==> config.mk <==
export PLATFORM = ihp-sg13g2
export DESIGN_NAME = switch_debouncer
export DESIGN_NICKNAME = d
export VERILOG_FILES = /design/src/rtl/sw_pkg.sv /design/src/rtl/debounce_bit.sv /design/src/rtl/switch_debouncer.sv
export SDC_FILE = /design/constraint.sdc
export NUM_CORES = 1
export LEC_CHECK = 0
export BUFFER_PORTS_ARGS = -buffer_cell sg13g2_buf_4
export CAP_MARGIN = 20
export CORE_ASPECT_RATIO = 2
export CORE_MARGIN = 35
export CORE_UTILIZATION = 25
export CTS_BUF_LIST = sg13g2_buf_8
export DETAILED_ROUTE_END_ITERATION = 8
export PLACE_DENSITY = 0.49
export SLEW_MARGIN = 20
export SYNTH_ARGS = -nofsm -noshare
export SYNTH_HDL_FRONTEND = slang
export SYNTH_SLANG_ARGS = --single-unit
==> constraint.sdc <==
create_clock -name clk -period 10.4 [get_ports clk]
set_input_delay 0.52 -clock clk [delete_from_list [all_inputs] [get_ports clk]]
set_output_delay 0.52 -clock clk [all_outputs]
set_load 0.01 [all_outputs]
==> src/rtl/sw_pkg.sv <==
`default_nettype none
// ============================================================================
// Package     : sw_pkg
// Description : Shared constants for the slide-switch conditioning stage.
//               Holds the board switch width, clock rate and debounce time,
//               plus the short debounce length used in simulation.
// Revision    : 1.0 - initial release
// ============================================================================
package sw_pkg;

    localparam int SW_WIDTH          = 16;
    localparam int CLK_HZ            = 100_000_000;
    localparam int DEBOUNCE_MS       = 10;
    localparam int SIM_STABLE_CYCLES = 4;

    // Number of clk cycles spanning a given number of milliseconds.
    function automatic int ms_to_cycles(input int clk_hz, input int ms);
        return (clk_hz / 1000) * ms;
    endfunction

    localparam int BOARD_STABLE_CYCLES = ms_to_cycles(CLK_HZ, DEBOUNCE_MS);

endpackage : sw_pkg
`default_nettype wire

==> src/rtl/debounce_bit.sv <==
`default_nettype none
// ============================================================================
// Module      : debounce_bit
// Description : Single-bit switch conditioner. Two-flop synchronizer, a
//               stability counter, the clean output flop and registered
//               one-cycle rise/fall pulses.
// Ports       : clk      - system clock
//               rst      - asynchronous active-high reset
//               raw_i    - raw switch pin, asynchronous to clk
//               clean_o  - debounced switch level
//               rise_o   - one-cycle pulse when clean_o goes 0 -> 1
//               fall_o   - one-cycle pulse when clean_o goes 1 -> 0
// Revision    : 1.0 - initial release
// ============================================================================
module debounce_bit #(
    parameter int STABLE_CYCLES = sw_pkg::SIM_STABLE_CYCLES,
    parameter int CNT_W         = $clog2(STABLE_CYCLES + 1)
) (
    input  logic clk,
    input  logic rst,
    input  logic raw_i,
    output logic clean_o,
    output logic rise_o,
    output logic fall_o
);

    // Terminal count: the toggle happens on the edge that would otherwise
    // advance the counter to STABLE_CYCLES, so the counter never wraps.
    localparam logic [CNT_W-1:0] CNT_LAST = CNT_W'(STABLE_CYCLES - 1);
    localparam logic [CNT_W-1:0] CNT_ONE  = CNT_W'(1);

    logic             s1_q;
    logic             s2_q;
    logic [CNT_W-1:0] cnt_q;
    logic [CNT_W-1:0] cnt_d;
    logic             clean_q;
    logic             clean_d;
    logic             rise_q;
    logic             rise_d;
    logic             fall_q;
    logic             fall_d;

    always_comb begin
        cnt_d   = cnt_q;
        clean_d = clean_q;
        rise_d  = 1'b0;
        fall_d  = 1'b0;
        if (s2_q == clean_q) begin
            // Any return to the clean level discards progress (glitch).
            cnt_d = '0;
        end else if (cnt_q == CNT_LAST) begin
            cnt_d   = '0;
            clean_d = ~clean_q;
            // Pulses are registered alongside clean_q so they line up
            // with the first cycle the new clean value is visible.
            rise_d  = ~clean_q;
            fall_d  = clean_q;
        end else begin
            cnt_d = cnt_q + CNT_ONE;
        end
    end

    always_ff @(posedge clk or posedge rst) begin
        if (rst) begin
            s1_q    <= 1'b0;
            s2_q    <= 1'b0;
            cnt_q   <= '0;
            clean_q <= 1'b0;
            rise_q  <= 1'b0;
            fall_q  <= 1'b0;
        end else begin
            s1_q    <= raw_i;
            s2_q    <= s1_q;
            cnt_q   <= cnt_d;
            clean_q <= clean_d;
            rise_q  <= rise_d;
            fall_q  <= fall_d;
        end
    end

    assign clean_o = clean_q;
    assign rise_o  = rise_q;
    assign fall_o  = fall_q;

endmodule : debounce_bit
`default_nettype wire

==> src/rtl/switch_debouncer.sv <==
`default_nettype none
// ============================================================================
// Module      : switch_debouncer
// Description : Conditions the board slide switches: synchronizes and
//               debounces every bit independently and provides per-bit
//               one-cycle rise/fall pulses for downstream sequential logic.
// Ports       : clk       - system clock (100 MHz on board)
//               rst       - asynchronous active-high reset
//               SW_raw    - raw switch pins, asynchronous to clk
//               SW_clean  - debounced, registered switch word
//               SW_rise   - per-bit one-cycle pulse on clean 0 -> 1
//               SW_fall   - per-bit one-cycle pulse on clean 1 -> 0
// Revision    : 1.0 - initial release
// ============================================================================
module switch_debouncer
    import sw_pkg::*;
#(
    parameter int WIDTH         = SW_WIDTH,
    parameter int STABLE_CYCLES = BOARD_STABLE_CYCLES,
    parameter int CNT_W         = $clog2(STABLE_CYCLES + 1)
) (
    input  logic             clk,
    input  logic             rst,
    input  logic [WIDTH-1:0] SW_raw,
    output logic [WIDTH-1:0] SW_clean,
    output logic [WIDTH-1:0] SW_rise,
    output logic [WIDTH-1:0] SW_fall
);

    // Bits share nothing but clock and reset.
    for (genvar i = 0; i < WIDTH; i++) begin : g_bit
        debounce_bit #(
            .STABLE_CYCLES (STABLE_CYCLES),
            .CNT_W         (CNT_W)
        ) u_debounce_bit (
            .clk     (clk),
            .rst     (rst),
            .raw_i   (SW_raw[i]),
            .clean_o (SW_clean[i]),
            .rise_o  (SW_rise[i]),
            .fall_o  (SW_fall[i])
        );
    end : g_bit

endmodule : switch_debouncer
`default_nettype wire

==> results of run 1 <==
==> metrics by stage <==
step | area, um^2 | utilization, %
6_report | 37600 | 25.2
5_1_grt | 37600 | 25.2
4_1_cts | 37600 | 25.2
3_5_place_dp | 36000 | 24.2
3_3_place_gp | 36000 | 24.2
2_1_floorplan | 37500 | -
==> critical path, delay by kind of cell <==
family | cells | cell delay (ns)
buffers and inverters | 10 | 1.83
==> state kept, by name, summed over array words and instances, names as in the netlist <==
signal / count
g_bit.u_debounce_bit.s2_q: 16
g_bit.u_debounce_bit.rise_o: 16
g_bit.u_debounce_bit.clean_o: 16
g_bit.u_debounce_bit.cnt_q: 320
g_bit.u_debounce_bit.s1_q: 16
g_bit.u_debounce_bit.fall_o: 16
==> power groups by stage <==
stage	registers [mW]	logic (mW)	clock network, mW
finish	2.11	0.0569	0.870
floorplan	2.17	0.0533	0
detailed placement	2.13	0.0586	0
global route	2.11	0.0646	0.955
CTS	2.11	0.0589	0.900
global placement	2.13	0.0569	0
==> cell type report <==
type / count / area, um^2 / area share (%)
sequential: 400 / 19600 / 52.2
multi-input combinational: 1290 / 14000 / 37.1
timing repair buffer: 192 / 1870 / 4.97
clock buffer: 65 / 1530 / 4.08
inverter: 109 / 593 / 1.58
clock inverter: 3 / 23.6 / 0.0628
==> layer usage <==
metal	vias up	wire, um	track usage, %
Metal1	7233	-	-
Metal5	-	0	0
Metal3	166	22700	5.05
Metal4	0	900	0.0452
Metal2	6310	34500	9.81
==> worst max-delay path by stage <==
| stage | startpoint | end | slack, ns | cells after the start |
|---|---|---|---|---|
| 3_5_place_dp | rst | g_bit[0].u_debounce_bit.clean_o | 7.77 | 10 |
| 4_1_cts | rst | g_bit[0].u_debounce_bit.cnt_q[16] | 8.20 | 10 |
| 6_report | rst | g_bit[0].u_debounce_bit.clean_o | 8.20 | 10 |
| 2_1_floorplan | rst | g_bit[0].u_debounce_bit.clean_o | 2.94 | 1 |
| 3_3_place_gp | rst | g_bit[0].u_debounce_bit.cnt_q[16] | 7.81 | 10 |
| 5_1_grt | rst | g_bit[7].u_debounce_bit.cnt_q[4] | 8.06 | 10 |
==> logic make-up after synthesis <==
family          Yosys count  share of synthesized area [%]
buf+inv                 477                           10.6
mux                      39                           1.89
simple gates            904                           23.1
flops                   400                           52.2
xor+xnor                228                           8.82
compound gates          119                           3.32
==> placed cells by master, fill, tap and decap left out, types with 70 or more instances in the layout <==
cell type and instances:
nand4_1 92, nor4_1 88, xnor2_1 158, xor2_1 70, nor3_1 99, nor2_1 247, nand2_1 76, dfrbpq_1 400
inv_1 110, buf_1 127
==> qor.txt, run 1 <==
Int Pwr: 2.58 mW
RSZ-0062 raised after global routing: false
Inserted Clock Buffers: 60
CTS Sinks: 400
syn nets: 2,185
FF-to-FF End: g_bit[11].u_debounce_bit.cnt_q[16]
Inst Count DP: 1,991
core box area: 149,000 um^2
gr usage total: 3.61%
fin crit share: 21.2%
I/O Buffers: 65
CP Launch Type: input port
nets@finish: 2,071
Cell variety after synth: 32
worst-path maximum fanout: 8
Least-Margin Pin Slew: 0.479 ns
initial antenna violation count: 0
Worst Setup Slack, final: 8.20 ns
final-report hold violation count: 0
die width: 344 um
critical path cell sequence: buf_4, inv_1, buf_1, buf_1, buf_1, buf_1, buf_1, buf_1, buf_1, buf_1
Crit Path Category: in -> async
top cell type by total area after synthesis: dfrbpq_1
Total Power: 3.04 mW
largest stage delay on the critical path: 0.24 ns
DP Wirelength: 42.5 mm
via count: 13,700
Critical-path top delay cell: buf_1
Post-Route WL: 58.1 mm
via/cell ratio: 6.66
cell repeated most along the worst path: buf_1
cell area after synthesis: 37,500 um^2
H-tree levels: 3
top-area cell type share of the netlist area: 52.2%
Initial Util: 25.2%
top cells by area, synth: dfrbpq_1 52%, xnor2_1 6.1%, nor2_1 4.8%
number of diodes: 0
final-layout fill cell count: 10,100
GR Overflow Total: 0
most frequent cell after synthesis: dfrbpq_1
Hold Slack: 0.193 ns
Max Slew Vio Count: 0
HP Class: reg -> reg
setup violators final: 0
relative slew slack: 80.9%
die area: 213,000 um^2
vias in the first global route: 14,000
number of tapcells: 0
drt pass-1 iters: 5
Hold Path Depth: 0
Final ANT Viol Nets: 0
Hold Path Origin: g_bit[14].u_debounce_bit.s1_q
Flop pwr share: 69.5%
syn avg cell area: 17.3 um^2
Std-Cell Rows: 144
Clk pwr share: 28.6%
Power Density: 80.9 nW/um^2
Max Buffers Root-to-Sink: 3
CTS tree: built
DR iter-0 viols: 667
combinational power share: 1.9%
ratio of cells with drive above 1 in the final layout: 7.33%
Net Sw Frac: 15.0%
Worst Hold End: g_bit[14].u_debounce_bit.s2_q
setup TNS: 0 ns
Peak VDD IR: 0.915 mV
status: completed
most frequent cells after synthesis: 400 x dfrbpq_1, 247 x nor2_1, 197 x buf_1
Clk Tree Root Cell: buf_8
Clock Skews: 0.0230 ns
max-cap violation count: 0
largest net degree at the start of global routing: 9
Crit path arrival time: 2.36 ns
#FFs+latches synth: 400
Clk pin slew, worst setup/hold paths: 0.03 ns
drt drc: 0
max-fanout violation count: 0
wire per inst: 28.2 um
first-pass GRT wire length: 93.9 mm
Resized Gates After CTS: 0
f_max: 454 MHz
minimum clock period: 2.20 ns
Top Ports: 66
Worst-Skew Late Latency: 0.35 ns
Req. time, crit path: 10.56 ns
Sw Pwr: 455 uW
Post-synth top flop: dfrbpq_1
Placer Congestion: 0.489
CTS Hold Bufs: 0
reg2reg start: g_bit[11].u_debounce_bit.cnt_q[0]
area delta synth->final: 0.0724%
r2r setup slk: 8.78 ns
sequential share of the synthesized area: 52.2%
FF-to-FF path depth: 6
Lkg Pwr: 7100 nW
Post-Syn Instances: 2,167
Ys Warns: 1
DIE HEIGHT: 618 um
CP Capture Type: async pin
Post-CTS Setup Repair Bufs: 0
Non-Filler Instances: 2,059
dpl ws: 7.77 ns
Note: power is estimated with default switching activity, not from simulation.
==> inputs of run 2 (changes only) <==
Settings changed: ABC_AREA from default to 1, PLACE_DENSITY 0.49 to 0.51.
Clock period 10.4 ns to 1.8 ns, I/O delays scaled along.
==> run 2 against run 1 <==
Effect of this change: the run now ends with setup timing unresolved; worst hold slack about the same; largest cell class unchanged; synthesized cell count down 11%; worst setup slack worse by 8.3 ns; register-to-register slack worse by 8.8 ns; cell count up 12%.
==> qor.txt, run 2 <==
top-area cell type share of the netlist area: 60.9% (+8.7 points)
Hold Slack: 0.193 ns (-0.0000510 ns)
final-report hold violation count: 0 (unchanged)
Largest register FFs: 320 (unchanged)
reg2reg start: g_bit[13].u_debounce_bit.cnt_q[0]
wire length on Metal4: 878 um (-2.4%)
Std-Cell Rows: 133 (-7.6%)
gr usage total: 3.56% (-0.051 points)
sequential share of the synthesized area: 60.9% (+8.7 points)
Crit Path Category: reg -> reg
drt pass-1 iters: 6 (+1)
I/O Buffers: 65 (unchanged)
Clk Tree Root Cell: buf_8
number of diodes: 0 (unchanged)
H-tree levels: 3 (unchanged)
CP Launch Type: flop
CP Capture Type: flop
Inserted Clock Buffers: 60 (unchanged)
top cells by area, synth: dfrbpq_1 61%, nor2_1 9.0%, nor3_1 8.3%
HP Class: reg -> reg
status: complete, but fails checks
Critical Path Source: g_bit[13].u_debounce_bit.cnt_q[0]
CTS Sinks: 400 (unchanged)
max-fanout violation count: 0 (unchanged)
critical path endpoint: g_bit[13].u_debounce_bit.cnt_q[3]
DIE HEIGHT: 577 um (-6.6%)
DP Wirelength: 37.9 mm (-11%)
FF-to-FF End: g_bit[13].u_debounce_bit.cnt_q[3]
Least-Margin Pin Slew: 0.359 ns (-0.120 ns)
number of tapcells: 0 (unchanged)
Largest Register: g_bit.u_debounce_bit.cnt_q
Metal2 WL: 29.8 mm (-14%)
Max Slew Vio Count: 0 (unchanged)
setup violators final: 2 (+2)
final-layout fill cell count: 8,505 (-16%)
Clock Skews: 0.0113 ns (-0.0118 ns)
Cell variety after synth: 23 (-28%)
GR Overflow Total: 0 (unchanged)
Inst Count DP: 2,068 (+3.9%)
DR iter-0 viols: 479 (-28%)
Post-Route WL: 52.8 mm (-9.2%)
nets@finish: 2,327 (+12%)
Placer Congestion: 0.493 (+0.86%)
CTS tree: built
Post-synth top flop: dfrbpq_1
die width: 324 um (-5.9%)
#FFs+latches synth: 400 (unchanged)
most frequent cell after synthesis: dfrbpq_1
Req. time, crit path: 1.99 ns (-8.57 ns)
most frequent cells after synthesis: 400 x dfrbpq_1, 399 x nor2_1, 303 x inv_1
Post-Syn Instances: 1,939 (-11%)
die area: 187,000 um^2 (-12%)
Max Buffers Root-to-Sink: 3 (unchanged)
Final ANT Viol Nets: 0 (unchanged)
area delta synth->final: 14.5%
Ys Warns: 1 (unchanged)
f_max: 538 MHz
vias in the first global route: 13,100 (-6.8%)
Lkg Pwr: 5800 nW (-18%)
FF-to-FF path depth: 21 (+15)
syn nets: 1,957 (-10%)
Top Ports: 66 (unchanged)
Initial Util: 25.3% (+0.050 points)
max-cap violation count: 0 (unchanged)
violated checks: setup timing
drt drc: 0 (unchanged)
core box area: 127,000 um^2 (-14%)
Worst Setup Slack, final: -0.0582 ns (-8.25 ns)
worst-path maximum fanout: 3 (-5)
r2r setup slk: -0.06 ns (-8.84 ns)
cell area after synthesis: 32,200 um^2 (-14%)
Non-Filler Instances: 2,315 (+12%)
largest net degree at the start of global routing: 9 (unchanged)
via count: 13,400 (-2.4%)
initial antenna violation count: 0 (unchanged)
WL Metal3: 22.1 mm (-2.7%)
fin crit share: 103%
Power Density: 473 nW/um^2 (+490%)
syn avg cell area: 16.6 um^2 (-4.2%)
via/cell ratio: 5.78 (-13%)
multi-input logic area: 10,600 um^2 (-24%)
RSZ-0062 raised after global routing: true
final core occ: 28.9% (+3.7 points)
most common cell after layout, fill and taps aside: nor2_1
Worst-Skew Late Latency: 0.32 ns (-0.03 ns)
minimum clock period: 1.86 ns
Clk pin slew, worst setup/hold paths: 0.03 ns (about the same)
wire per inst: 22.8 um (-19%)
Crit path arrival time: 2.05 ns (-0.31 ns)
top cell type by total area after synthesis: dfrbpq_1
Total Power: 17.4 mW (+470%)
first-pass GRT wire length: 82.2 mm (-12%)
register area: 19,600 um^2 (+0.20%)
most frequent cells in the layout: 391 x nor2_1, 378 x dfrbpq_1, 304 x inv_1
relative slew slack: 85.7% (+4.8 points)
Peak VDD IR: 4.83 mV (+430%)
ratio of cells with drive above 1 in the final layout: 13.2% (+5.8 points)
==> run 2: cell types whose count changed after synthesis, moves of 70 or more <==
cell / delta
buf_1: -129
buf_2: -118
inv_1: +194
nor2_1: +152
nor3_1: +195
xnor2_1: -142
xor2_1: -70
==> run 2: repair_timing <==
item	in CTS	in global routing
endpoints found under the hold margin	16	1
hold buffers	16	1
endpoints found under the setup margin	1	56
resized for setup	0	49
setup buffers	2	160
pin swaps	1	85
==> run 2: cell families after synthesis <==
family | share of synthesized area (%)
AOI/OAI and AO/OA | 1.38
DFF | 60.9
xor gates and xnor gates | 0.722
and+or+nand+nor | 30.3
buffers and inverters | 6.66
==> run 2: layout make-up <==
cell class                      count  share of cell area (%)
Multi-Input combinational cell   1168                    28.6
Sequential cell                   400                    53.3
Clock inverter                      3                  0.0788
Inverter                          303                    4.51
Timing Repair Buffer              376                    9.33
Clock buffer                       65                    4.16
==> run 2: worst min path at each step <==
| stage | from | endpoint | slack [ns] | cells past startpoint |
|---|---|---|---|---|
| floorplan | SW_raw[0] | g_bit[0].u_debounce_bit.s1_q | 0.12 | 0 |
| global placement | SW_raw[14] | g_bit[14].u_debounce_bit.s1_q | 0.18 | 1 |
| CTS | rst | g_bit[0].u_debounce_bit.cnt_q[11] | 0.01 | 3 |
| global route | SW_raw[11] | g_bit[11].u_debounce_bit.s1_q | 0.13 | 2 |
| finish | g_bit[6].u_debounce_bit.s1_q | g_bit[6].u_debounce_bit.s2_q | 0.19 | 0 |
| detailed placement | SW_raw[15] | g_bit[15].u_debounce_bit.s1_q | 0.18 | 1 |
==> run 2: worst max-delay path, cell delays in order (launching register included) <==
cell and delay, ns:
dfrbpq_2 0.20, nand2_2 0.06, nor2b_2 0.08, buf_1 0.09, buf_1 0.07, buf_1 0.07, buf_1 0.07, buf_1 0.07
buf_1 0.07, buf_1 0.07, buf_1 0.08, buf_1 0.07, buf_1 0.06, buf_1 0.06, buf_1 0.07, buf_1 0.07
buf_1 0.06, buf_1 0.07, buf_1 0.08, buf_1 0.09, nor2_1 0.05, nor3_1 0.09
==> run 2: through the flow <==
step,TNS [ns],worst slack [ns],area [um^2]
floorplan,0,0.231,32200
global placement,0,0.0618,33600
detailed placement,0,0.00313,33600
CTS,0,0.00202,35500
global route,-1.31,-0.171,36800
finish,-0.0989,-0.0582,36800
==> run 2: per-layer routing <==
metal / track usage, % / share of wire, %
Metal2: 8.99 / 56
Metal3: 5.54 / 42
Metal4: 0 / 1.7
Metal5: 0 / 0.015
==> run 2: report_power, final <==
group          internal (mW)  switching (mW)  total, mW
registers               12.1          0.0416       12.2
clock network           2.67            2.23       4.91
logic                  0.124           0.257      0.381
==> inputs of run 3 (changes only) <==
Settings changed: CTS_BUF_LIST sg13g2_buf_8 to sg13g2_buf_2, PLACE_DENSITY 0.51 to default, PLACE_DENSITY_LB_ADDON from default to 0.3.
==> run 3 against run 2 <==
Effect of this change: the flow finishes with violations (fanout limit, setup timing); cell area fell by 1.2%; first-iteration DRC count rose by 16%; critical path depth fell by 10; die area did not move; clock power fell by 26%; global-route usage rose by 0.22 points; flip-flop and latch count did not move; via count fell by 0.34%; fmax rose by 2.9%; wire length rose by 2.0%; worst setup slack improved by 0.052 ns; critical endpoint is now g_bit[1].u_debounce_bit.cnt_q[18].
==> qor.txt, run 3 (synthesis gave the netlist of run 2 again) <==
Hold Slack: 0.189 ns (-0.00394 ns)
Inserted Clock Buffers: 105 (+75%)
final core occ: 28.6% (-0.34 points)
Top Ports: 66 (unchanged)
Lkg Pwr: 5800 nW (-0.13%)
number of diodes: 0 (unchanged)
initial antenna violation count: 0 (unchanged)
Clk Tree Root Cell: buf_2
fin crit share: 100% (-2.9 points)
Clock Skews: 0.0279 ns (+0.0166 ns)
die width: 324 um (unchanged)
Clk pin slew, worst setup/hold paths: 0.06 ns (+0.03 ns)
drt drc: 0 (unchanged)
wire per inst: 22.8 um (-0.23%)
CTS Sinks: 400 (unchanged)
Peak VDD IR: 11.4 mV (+140%)
vias in the first global route: 13,400 (+2.6%)
Largest Register: g_bit.u_debounce_bit.cnt_q
setup violators final: 1 (-1)
worst-path maximum fanout: 6 (+3)
drt pass-1 iters: 4 (-2)
f_max: 554 MHz (+2.9%)
relative slew slack: 86.0% (+0.30 points)
ratio of cells with drive above 1 in the final layout: 15.1% (+1.9 points)
WL Metal3: 22.0 mm (-0.67%)
I/O Buffers: 65 (unchanged)
most frequent cells in the layout: 392 x nor2_1, 379 x dfrbpq_1, 333 x inv_1
Least-Margin Pin Slew: 0.351 ns (-0.00758 ns)
Power Density: 441 nW/um^2 (-6.8%)
Std-Cell Rows: 133 (unchanged)
dpl ws: 0.00800 ns (+0.00488 ns)
largest net degree at the start of global routing: 17 (+8)
Max Buffers Root-to-Sink: 3 (unchanged)
most common cell after layout, fill and taps aside: nor2_1
Placer Congestion: 0.494 (+0.12%)
CTS tree: built
CP Capture Type: flop
RSZ-0062 raised after global routing: true
CP Launch Type: flop
violated checks: fanout limit, setup timing
final-report hold violation count: 0 (unchanged)
Max Slew Vio Count: 0 (unchanged)
GR Overflow Total: 0 (unchanged)
DIE HEIGHT: 577 um (unchanged)
minimum clock period: 1.81 ns (-0.0523 ns)
area delta synth->final: 13.2%
Post-Route WL: 53.8 mm (+2.0%)
Worst-Skew Late Latency: 0.63 ns (+0.31 ns)
core box area: 127,000 um^2 (unchanged)
Metal2 WL: 31.4 mm (+5.3%)
HP Class: in -> async
via/cell ratio: 5.64 (-2.5%)
Top Metal Used: Metal4
Req. time, crit path: 2.31 ns (+0.32 ns)
via count: 13,300 (-0.34%)
die area: 187,000 um^2 (unchanged)
nets@finish: 2,335 (+0.34%)
wire length on Metal4: 495 um (-44%)
gr usage total: 3.78% (+0.22 points)
setup TNS: -0.00594 ns (+0.0930 ns)
H-tree levels: 4 (+1)
max-cap violation count: 0 (unchanged)
Final ANT Viol Nets: 0 (unchanged)
Worst Setup Slack, final: -0.00594 ns (+0.0523 ns)
Crit Path Category: reg -> reg
Crit path arrival time: 2.32 ns (+0.27 ns)
number of tapcells: 0 (unchanged)
DR iter-0 viols: 555 (+16%)
DP Wirelength: 38.3 mm (+1.1%)
Total Power: 16.1 mW (-7.9%)
status: complete, but fails checks
final-layout fill cell count: 8,612 (+1.3%)
Initial Util: 25.3% (unchanged)
first-pass GRT wire length: 85.8 mm (+4.4%)
max-fanout violation count: 1 (+1)
Largest register FFs: 320 (unchanged)
run 3: changes by cell type in the layout (fill, tap and decap cells not counted), sizes merged:
cell	delta
buf	-5
dlygate4sd3	+16
inv	+40
run 3: per-layer routing:
metal | up-vias | GRT usage, %
Metal5 | - | 0
Metal4 | 0 | 0.00669
Metal3 | 120 | 5.64
Metal2 | 5894 | 9.84
Metal1 | 7322 | -
run 3: power by group:
part	total (mW)	switching, mW	internal (mW)
clock	3.61	2.29	1.32
combinational	0.393	0.257	0.136
sequential	12.1	0.0412	12.0
run 3: repair_timing:
action                                 in CTS  in global routing
hold buffers                               33                  0
pin swaps                                   1                 85
resized for setup                           0                 51
setup endpoints to repair                   1                 58
endpoints found under the hold margin      85                  0
setup buffers                               1                105
run 3: cell type report:
type / count / area, um^2 / area share (%)
flip-flops and latches: 400 / 19600 / 53.9
multi-input cells: 1168 / 10600 / 29.0
clock buffers: 113 / 1030 / 2.81
clock inverters: 43 / 263 / 0.722
repair buffers: 339 / 3280 / 9.01
inverters: 303 / 1670 / 4.57
run 3: metrics by stage:
step | area [um^2] | std cells
floorplan | 32200 | 1939
global route | 36400 | 2366
finish | 36400 | 2366
global placement | 33600 | 2071
detailed placement | 33600 | 2071
CTS | 35500 | 2261
run 3: path summary, 6_finish.rpt:
check,from,end,slack (ns),cells past startpoint
max,g_bit[1].u_debounce_bit.cnt_q[0],g_bit[1].u_debounce_bit.cnt_q[18],-0.006,11
min,rst,g_bit[9].u_debounce_bit.cnt_q[12],0.19,4
max reg2reg,g_bit[1].u_debounce_bit.cnt_q[0],g_bit[1].u_debounce_bit.cnt_q[18],-0.006,11
min reg2reg,g_bit[6].u_debounce_bit.s1_q,g_bit[6].u_debounce_bit.s2_q,0.19,0
max in group asynchronous,rst,g_bit[10].u_debounce_bit.fall_o,1.05,6
min in group clk,g_bit[6].u_debounce_bit.s1_q,g_bit[6].u_debounce_bit.s2_q,0.19,0
run 3: critical path: stages, from the launching register on:
cell	delay, ns
dfrbpq_2	0.20
nand2_2	0.06
nor3_2	0.15
nand4_1	0.22
nor3_2	0.14
nand3_1	0.16
nor3_2	0.15
nand3_1	0.17
nor3_2	0.21
and2_1	0.16
nor2_2	0.04
nor2b_2	0.04
